<file path="src/rtl/modport_dut_pkg.sv">
// Shared widths, command encodings and the legality check for the modport_dut
// command slave.
package modport_dut_pkg;

   localparam int DEPTH     = 16;
   localparam int W         = 4;
   localparam int ERR_CNT_W = 8;

   typedef enum logic [3:0] {
      CMD_NOP   = 4'd0,
      CMD_WRITE = 4'd1,
      CMD_READ  = 4'd2,
      CMD_CLEAR = 4'd3,
      CMD_INCR  = 4'd4
   } cmd_e;

   // Any code outside the known set, including X/Z in simulation, is illegal.
   function automatic logic is_legal(input logic [W-1:0] cmd);
      case (cmd)
         CMD_NOP, CMD_WRITE, CMD_READ, CMD_CLEAR, CMD_INCR: return 1'b1;
         default:                                           return 1'b0;
      endcase
   endfunction

endpackage

</file>
<file path="src/rtl/modport_dut_regfile.sv">
// 16 x 4 register array: one synchronous write port, one registered read
// port, plus a combinational view of the addressed entry for read-modify-write.
module modport_dut_regfile
   import modport_dut_pkg::*;
(
   input  logic         clk,
   input  logic         rst,
   input  logic [W-1:0] adr_i,
   input  logic         wr_en_i,
   input  logic [W-1:0] wr_data_i,
   input  logic         rd_en_i,
   output logic [W-1:0] cur_data_o,
   output logic [W-1:0] rdata_o
);

   logic [W-1:0] mem_q [DEPTH];
   logic [W-1:0] rdata_q;

   // NOTE: the array is small and must read back as zero after reset, so it is
   // built from resettable flops rather than a RAM macro.
   always_ff @(posedge clk) begin
      if (rst) begin
         for (int i = 0; i < DEPTH; i++) begin
            mem_q[i] <= '0;
         end
         rdata_q <= '0;
      end else begin
         // NOTE: non-blocking assignments keep every flop sampling pre-edge
         // values, so a same-cycle read sees the old entry.
         if (wr_en_i) begin
            mem_q[adr_i] <= wr_data_i;
         end
         if (rd_en_i) begin
            rdata_q <= mem_q[adr_i];
         end
      end
   end

   assign cur_data_o = mem_q[adr_i];
   assign rdata_o    = rdata_q;

endmodule

</file>
<file path="src/rtl/modport_dut.sv">
// Command-decoding slave: decodes one command per clock, drives the register
// file, and reports illegal commands with a pulse and a saturating count.
module modport_dut
   import modport_dut_pkg::*;
(
   input  logic                 clk,
   input  logic                 rst,
   input  logic [W-1:0]         cmd,
   input  logic [W-1:0]         adr,
   input  logic [W-1:0]         data,
   output logic [W-1:0]         rdata,
   output logic                 rvalid,
   output logic                 err,
   output logic [ERR_CNT_W-1:0] err_cnt
);

   logic                 wr_en;
   logic [W-1:0]         wr_data;
   logic                 rd_en;
   logic [W-1:0]         cur_data;
   logic                 rvalid_d, rvalid_q;
   logic                 err_d, err_q;
   logic [ERR_CNT_W-1:0] err_cnt_d, err_cnt_q;

   // NOTE: every combinational output is defaulted first so no path through
   // the case leaves a signal unassigned and infers a latch.
   always_comb begin
      wr_en     = 1'b0;
      wr_data   = data;
      rd_en     = 1'b0;
      rvalid_d  = 1'b0;
      err_d     = 1'b0;
      err_cnt_d = err_cnt_q;
      case (cmd)
         CMD_WRITE: wr_en = 1'b1;
         CMD_READ: begin
            rd_en    = 1'b1;
            rvalid_d = 1'b1;
         end
         CMD_CLEAR: begin
            wr_en   = 1'b1;
            wr_data = '0;
         end
         CMD_INCR: begin
            wr_en   = 1'b1;
            wr_data = cur_data + data;   // carry out of the 4-bit sum is dropped
         end
         default: ;
      endcase
      if (!is_legal(cmd)) begin
         err_d = 1'b1;
         if (err_cnt_q != '1) begin
            err_cnt_d = err_cnt_q + ERR_CNT_W'(1);
         end
      end
   end

   always_ff @(posedge clk) begin
      if (rst) begin
         rvalid_q  <= 1'b0;
         err_q     <= 1'b0;
         err_cnt_q <= '0;
      end else begin
         rvalid_q  <= rvalid_d;
         err_q     <= err_d;
         err_cnt_q <= err_cnt_d;
      end
   end

   modport_dut_regfile u_regfile (
      .clk        (clk),
      .rst        (rst),
      .adr_i      (adr),
      .wr_en_i    (wr_en),
      .wr_data_i  (wr_data),
      .rd_en_i    (rd_en),
      .cur_data_o (cur_data),
      .rdata_o    (rdata)
   );

   assign rvalid  = rvalid_q;
   assign err     = err_q;
   assign err_cnt = err_cnt_q;

endmodule

</file>
<file path="config.mk">
export PLATFORM = asap7
export DESIGN_NAME = modport_dut
export DESIGN_NICKNAME = d
export VERILOG_FILES = /design/src/rtl/modport_dut_pkg.sv /design/src/rtl/modport_dut_regfile.sv /design/src/rtl/modport_dut.sv
export SDC_FILE = /design/constraint.sdc
export NUM_CORES = 1
export LEC_CHECK = 0
export ABC_CLOCK_PERIOD_IN_PS = 350
export CAP_MARGIN = 20
export CORE_MARGIN = 1
export CORE_UTILIZATION = 55
export CORNER = BC
export CTS_BUF_LIST = BUFx16f_ASAP7_75t_R
export CTS_CLUSTER_DIAMETER = 25
export DETAILED_ROUTE_END_ITERATION = 8
export DONT_BUFFER_PORTS = 1
export HOLD_SLACK_MARGIN = 10.0
export PLACE_DENSITY = 0.73
export SYNTH_ARGS = -nofsm -noshare
export SYNTH_HDL_FRONTEND = slang
export SYNTH_SLANG_ARGS = --single-unit
</file>
<file path="constraint.sdc">
# times in ps, capacitances in fF
create_clock -name clk -period 350 [get_ports clk]
set_input_delay 17.5 -clock clk [delete_from_list [all_inputs] [get_ports clk]]
set_output_delay 17.5 -clock clk [all_outputs]
set_load 2 [all_outputs]
</file>
* Word-level counts from Yosys, hierarchy flattened
Memory sizes are Yosys's and may differ from the RTL's. Index checks and enable logic that the tools add are counted.
Operators by class: mux-type cells 13, eq/ne operators 5, $add $sub $neg 2, bitwise gates (word level) 1, reductions and logical operators 5
Operator list (count):
- $mux W1 | 10
- $add A8 B1 Y8 const B | 1
- $eq A4 B2 Y1 const B | 2
- $mux W4 | 2
- $ne A8 B8 Y1 const B | 1
- $pmux W4 S2 | 1
- $reduce_or A5 Y1 | 1
- $add A4 B4 Y4 | 1
- $eq A4 B1 Y1 const B | 1
- $eq A4 B3 Y1 const B | 1
- $logic_not A4 Y1 | 1
- $reduce_or A4 Y1 | 1
- $reduce_or A3 Y1 | 1
- $reduce_and A2 Y1 | 1
- $not A1 Y1 | 1
Word-level totals: bits in writable memories 64, word-level logic and storage cells 31, register bits after elaboration 14, input bits 14, output and inout bits 14, memories 1
Memories:
- u_regfile.mem_q | words 16, width 4, rd ports 1, clocked after Yosys merged registers in 0, write ports 16, line modport_dut_regfile.sv:16 | logic [W-1:0] mem_q [DEPTH];

* Depth between registers and ports, before layout
Gate-level depths: netlist of the first run.
word-level depth 8, depth in mapped cells 14, depth with buffers taken out 11

* Hierarchy
A second synthesis of the first run with hierarchy kept.
Second synthesis, totals: cell total of the unflattened synthesis 501, area total of the unflattened synthesis 61.892 µm²
By module, submodules not included:
- modport_dut_regfile | sequential area each 19.829 µm², instances 1, cells an instance 412, area each 52.109 µm²
- modport_dut | sequential area each 2.916 µm², instances 1, cells an instance 89, area each 9.783 µm²

* Least setup slack after synthesis of the first run
OpenSTA, ideal clock, no wires.
path kind input -> register, from input adr[0], to memory u_regfile.mem_q[13][2], data required time 334.8 ps, data arrival time 264.6 ps, setup time 15.2 ps, path buffers 3, stages 14, setup slack 70.3 ps, cells stage by stage BUFx6f -> BUFx6f -> AND2x2 -> AO21x1 -> OAI21x1 -> OA21x2 -> AND3x2 -> INVx1 -> FAx1 -> XNOR2x2 -> AO32x1 -> NOR2x2 -> BUFx3 -> OA21x2
RTL lines:
- start, declared | line modport_dut.sv:9 | input logic [W-1:0] adr,
- end, declared | line modport_dut_regfile.sv:16

==> qor.yml, run 1 <==
status:
  status: "complete, no violations"
layout:
  syn_to_final_growth_pct: 4.75
  final_nets: 511
  final_common_cell: "DFFHQNx1"
  drive_gt1_frac: 0.314
  diodes: 0
  mostFrequentLayoutCells: "DFFHQNx1 (78), OA21x2 (69), INVx1 (62)"
  instances_no_fill: 578
cts:
  cts_root_buf: "BUFx16f"
  numCtsBuffers: 9
  cts.sinks: 78
  clk_latency_ps: 38
  cts-resized-gates: 0
  cts_tree: "done"
  cts.clk_slew.worst_paths_ps: 11
  htreeDepth: 3
  clockBufferDepth: 2
timing:
  finalSetupViolCount: 0
  setup_tns_ps: 0
  fin_crit_sh: 0.802
  hold_viol: 0
  drv_slew: 0
  worst_pin_slew_ps: 176
  fmax_ghz: 3.56
  hold_slack_ps: 11.6
  slew_headroom: 0.449
  rsz0062_at_grt: "false"
  skew_ps: 4.12
  min_period_ps: 281
place:
  port-buffer-count: 0
  dp_hpwl_um: 833
  gp_congestion: 0.544
  dp_cells: 554
grt:
  grt_usage: 0.0997
  grt_start_max_net_pins: 65
  overflow: 0
  grt_pass1_wl_mm: 2.07
  grt_pass1_vias: 4103
die:
  die-area_um2: 162
  fp.dieH_um: 12.7
  initial_core_util: 0.562
  num_io_pins: 28
  die_x_um: 12.7
  core_um2: 113
  rows: 39
hold_path:
  hp-class: "primary input to register"
logic_synthesis:
  synthDistinctLibCells: 31
  synth-seq-area-share: 0.360
  avgSynthCellArea_um2: 0.124
  ys_top_cells_by_area: "DFFHQNx1 (36%), OA21x2 (11%), NAND2x1 (7.6%), OAI21x1 (7.2%), OA211x2 (6.3%)"
  syn_inst: 512
  synth_fp_nets: 527
  yosys.area.top_type: "DFFHQNx1"
  yosys_warnings: 1
  syn_area_um2: 63.3
  ys_seq_elements: 78
  synth_top_area_frac: 0.360
drt:
  routed_wl_mm: 1.32
  drt-initial-drc-count: 131
  ant_nets: 0
  firstDrtPassIters: 6
  num_vias: 4673
  drc_errors: 0
  wire_per_inst_um: 2.28
  viasPerCell: 8.08
power:
  clkPwrFrac: 0.462
  power_uw: 819
  peakVddDrop_mv: 6.39
  p_seq_frac: 0.427
  p_per_area_nw_per_um2: 12400
  power.share.combinational: 0.112
  power.switching_uw: 199
  p_leak_nw: 45.2
  swShare: 0.243
  internal-power_uw: 620
setup_path:
  critPathMaxStageDelay_ps: 41
  cpMostUsedCell: "OA21x2"
  crit_path_top_delay_cell: "DFFHQNx1"
  critPathKind: "register to register"
  crit_family: "compound AO/OA/AOI/OAI gates"
  critPathCaptureType: "register"
  cp.required_ps: 376
  cp_num_buf_inv: 1
  crit_chain: "NAND2x1 -> OA211x2 -> OR4x1 -> OA21x2 -> AND3x2 -> INVx1 -> FAx1 -> XNOR2x2 -> AO32x1 -> NOR2x2 -> OA21x2"
  path_max_fanout: 16
  critPathLaunchType: "register"
  critPathArrivalTime_ps: 306
flow_run:
  cap_violations: 0
-- what timing repair did --
action / 4_1_cts / 5_1_grt
hold buffers: 9 / 0
setup buffers: 0 / 0
hold endpoints to repair: 60 / 0
setup endpoints to repair: 0 / 0
-- cells by family (layout without fill, tap and decap cells) --
group | after synthesis | after routing | synth area share
simple gates | 127 | 127 | 0.179
fa+ha+maj | 3 | 3 | 0.00737
buf+inv | 98 | 86 | 0.0943
compound gates | 201 | 201 | 0.347
xor+xnor | 5 | 5 | 0.0129
flops | 78 | 78 | 0.360
-- worst min-delay path, cell delays in order --
cell and delay [ps]:
AO32x1 16, OA21x2 11, AO21x2 14
-- flip-flops by register name, summed over array words and instances (netlist names) --
signal / count
u_regfile.mem_q: 64
u_regfile.rdata_o: 4
err_cnt: 8
rvalid: 1
err: 1
-- cells in the mapped netlist (all sizes together) --
master,instances
AO32,31
MAJ,2
DFFHQN,78
NAND2,55
OA33,1
AOI211,1
OR5,1
OAI21,39
AO21,24
OR2,2
AND3,32
OR3,15
NOR2,7
INV,59
OA211,34
XOR2,1
XNOR2,4
OA21,69
BUF,39
OR4,6
AOI21,2
AND2,9
FA,1
-- per-layer routing --
metal  share of wire  wire [µm]  global-route usage
M2              0.37        493               0.234
M3              0.48        638               0.198
M4              0.12        156              0.0281
M5             0.021         28              0.0265
M6                 0          0                   0
M7                 0          0                   0
-- worst paths after layout --
check	from	to	slack, ps	cells past startpoint
setup / recovery	u_regfile.mem_q[9][0]	u_regfile.mem_q[15][2]	69	11
hold / removal	adr[3]	u_regfile.mem_q[8][3]	12	3
setup reg to reg	u_regfile.mem_q[9][0]	u_regfile.mem_q[15][2]	69	11
hold reg to reg	err_cnt[7]	err_cnt[7]	39	1
-- per-stage QoR --
stage | util | worst slack [ps] | area [µm²]
floorplan | - | 70.3 | 63.3
global placement | 0.555 | 71.2 | 62.4
detailed placement | 0.555 | 69.0 | 62.4
CTS | 0.589 | 71.3 | 66.3
global route | 0.589 | 63.4 | 66.3
finish | 0.589 | 69.5 | 66.3
-- layout make-up --
class / instances / area (µm²)
Sequential cell: 78 / 22.7
Inverter: 59 / 2.60
Tap cell: 78 / 2.27
Fill cell: 627 / 46.3
Clock buffer: 9 / 2.89
Clock inverter: 6 / 0.292
Timing Repair Buffer: 12 / 0.919
Multi-Input combinational cell: 336 / 34.6
-- power groups by stage --
stage          clock (mW)  sequential [mW]  combinational (mW)
3_3_place_gp            0            0.358              0.0820
2_1_floorplan           0            0.358              0.0969
5_1_grt             0.390            0.349              0.0954
6_report            0.378            0.350              0.0913
3_5_place_dp            0            0.358              0.0826
4_1_cts             0.379            0.350              0.0910
Note: power is estimated with default switching activity, not from simulation.
==> run 2: changes to the inputs <==
--- a/config.mk
+++ b/config.mk
@@ -5,7 +5,7 @@
 export SDC_FILE = /design/constraint.sdc
 export NUM_CORES = 1
 export LEC_CHECK = 0
-export ABC_CLOCK_PERIOD_IN_PS = 350
+export ABC_CLOCK_PERIOD_IN_PS = 230
 export CAP_MARGIN = 20
 export CORE_MARGIN = 1
 export CORE_UTILIZATION = 55
@@ -15,7 +15,7 @@
 export DETAILED_ROUTE_END_ITERATION = 8
 export DONT_BUFFER_PORTS = 1
 export HOLD_SLACK_MARGIN = 10.0
-export PLACE_DENSITY = 0.73
+export PLACE_DENSITY = 0.76
 export SYNTH_ARGS = -nofsm -noshare
 export SYNTH_HDL_FRONTEND = slang
 export SYNTH_SLANG_ARGS = --single-unit
==> constraint.sdc (replaced) <==
# times in ps, capacitances in fF
create_clock -name clk -period 230 [get_ports clk]
set_input_delay 11.5 -clock clk [delete_from_list [all_inputs] [get_ports clk]]
set_output_delay 11.5 -clock clk [all_outputs]
set_load 2 [all_outputs]
==> run 2 against run 1 <==
  * Clock power up 52%
  * Highest routed layer unchanged
  * Critical endpoint is now u_regfile.mem_q[14][2]
  * The run now ends with setup timing unresolved
  * Wire length grew 6.8%
  * Sequential power increased by 52%
  * Utilization up 5.5 points
==> qor.yml, run 2 (synthesis results as in run 1) <==
setup_path:
  r2r_start: "u_regfile.mem_q[1][0]"
  ff2ff_setup_slack_ps: -33
  cpMostUsedCell: "OA21x2"
  critPathLaunchType: "register"
  critPathArrivalTime_ps: 290
  crit_chain: "NAND2x1 -> OA211x2 -> OR4x1 -> OA21x2 -> AND3x4 -> INVx4 -> FAx1 -> XNOR2x2 -> AO32x2 -> NOR2x2 -> OA21x2"
  critPathMaxStageDelay_ps: 40
  worst_r2r_path_depth: 11
  critPathKind: "register to register"
  critPathCaptureType: "register"
  crit_path_top_delay_cell: "DFFHQNx1"
  path_max_fanout: 8
  cp.required_ps: 256
  regToRegEndpoint: "u_regfile.mem_q[14][2]"
status:
  violations: "setup timing"
  status: "finished with violations"
power:
  p_seq_frac: 0.416
  internal-power_uw: 965
  power.switching_uw: 313
  clkPwrFrac: 0.451
  p_per_area_nw_per_um2: 17600
  swShare: 0.245
  p_leak_nw: 52.7
  peakVddDrop_mv: 9.63
  power_mw: 1.28
  power.share.combinational: 0.133
layout:
  multi_input_area_um2: 34.8
  drive_gt1_frac: 0.404
  seq_area_um2: 22.7
  largest_register: "u_regfile.mem_q"
  final_common_cell: "DFFHQNx1"
  mostFrequentLayoutCells: "DFFHQNx1 (78), OA21x2 (69), INVx1 (60)"
  fin_area_um2: 72.5
  n_fill_cell: 574
  syn_to_final_growth_pct: 14.6
  postLayoutCoreUtil: 0.644
  largest_reg_flops: 64
  diodes: 0
  final_nets: 581
drt:
  ant_nets: 0
  wire_per_inst_um: 2.17
  drt-initial-drc-count: 150
  viasPerCell: 7.76
  routed_wl_mm: 1.41
  firstDrtPassIters: 4
  drc_errors: 0
  wl_m2_um: 500
  wl_m4_um: 166
  maxUsedRoutingLayer: "M5"
  num_vias: 5023
  m3_length_um: 717
flow_run:
  cap_violations: 0
place:
  dp_hpwl_um: 836
  post-place-ws_ps: -37.3
  port-buffer-count: 0
  postPlaceCellArea_um2: 66.0
  gp_congestion: 0.551
die:
  num_io_pins: 28
  core_um2: 113
  rows: 39
  initial_core_util: 0.562
  die_x_um: 12.7
  fp.dieH_um: 12.7
  die-area_um2: 162
grt:
  grt_usage: 0.106
  overflow: 0
  grt_pass1_wl_mm: 2.22
  grt_start_max_net_pins: 65
  grt_pass1_vias: 4468
hold_path:
  hp-start: "data[1]"
  hp-class: "primary input to register"
  holdPathEnd: "u_regfile.mem_q[5][1]"
  whs_path_depth: 3
timing:
  finalSetupViolCount: 48
  slew_headroom: 0.456
  fmax_ghz: 3.80
  rsz0062_at_grt: "true"
  fin_crit_sh: 1.15
  worst_pin_slew_ps: 174
  hold_viol: 0
  skew_ps: 2.78
  setup_tns_ps: -917
  min_period_ps: 263
  drv_slew: 0
  fin_ws_ps: -33.4
cts:
  cts.clk_slew.worst_paths_ps: 9
  cts.sinks: 78
  numCtsBuffers: 9
  cts_tree: "done"
  clockBufferDepth: 2
  htreeDepth: 3
  cts_root_buf: "BUFx16f"
  clk_latency_ps: 37
## run 2: cell types whose count changed in the layout (fill, tap and decap cells not counted), sizes merged
| cell | before | now |
|---|---|---|
| INV | 65 | 64 |
| NOR2 | 7 | 8 |
| BUF | 21 | 90 |
## run 2: what timing repair did
item	CTS	global route
endpoints found under the setup margin	48	48
hold buffers	37	0
setup buffers	3	0
endpoints found under the hold margin	67	0
pin swaps	17	5
gates cloned	2	0
resized for setup	5	1
## run 2: metal layers
layer | track usage | vias to the layer above
M1 | - | 1909
M2 | 0.246 | 2750
M3 | 0.221 | 343
M4 | 0.0266 | 21
M5 | 0.0212 | 0
M6 | 0 | 0
M7 | 0 | -
## run 2: critical path: cells and delay by family (launching register included)
kind | cells | cell delay (ps)
AO/OA/AOI/OAI | 4 | 94
AND/OR/NAND/NOR | 4 | 73
flip-flops | 1 | 40
XOR/XNOR | 1 | 23
adder cells (fa/ha/maj) | 1 | 13
buffers and inverters | 1 | 6
## run 2: final cells by class
type,count,share of cell area
Tap cell,78,0.0314
Clock buffer,9,0.0398
Sequential cell,78,0.314
Inverter,59,0.0364
Multi-Input combinational cell,337,0.481
Timing Repair Buffer,81,0.0943
Clock inverter,5,0.00362
## run 2: per-stage QoR
stage / hold slack (ps) / instances
floorplan: 17.1 / 512
global placement: 13.9 / 591
detailed placement: 12.5 / 591
CTS: 10.2 / 647
global route: 12.3 / 647
finish: 12.5 / 647
## run 2: worst max path at each step
stage	slack, ps	end	from
2_1_floorplan	-29	u_regfile.mem_q[13][2]	u_regfile.mem_q[1][0]
3_3_place_gp	-34	u_regfile.mem_q[13][2]	u_regfile.mem_q[11][0]
3_5_place_dp	-37	u_regfile.mem_q[9][2]	u_regfile.mem_q[1][0]
4_1_cts	-30	u_regfile.mem_q[15][2]	u_regfile.mem_q[11][0]
5_1_grt	-38	u_regfile.mem_q[14][2]	u_regfile.mem_q[11][0]
6_report	-33	u_regfile.mem_q[14][2]	u_regfile.mem_q[1][0]
## run 2: power by group through the flow
stage / combinational (mW) / sequential [mW] / clock, mW
floorplan: 0.152 / 0.544 / 0
global placement: 0.141 / 0.544 / 0
detailed placement: 0.142 / 0.544 / 0
CTS: 0.168 / 0.532 / 0.577
global route: 0.176 / 0.532 / 0.590
finish: 0.169 / 0.532 / 0.576
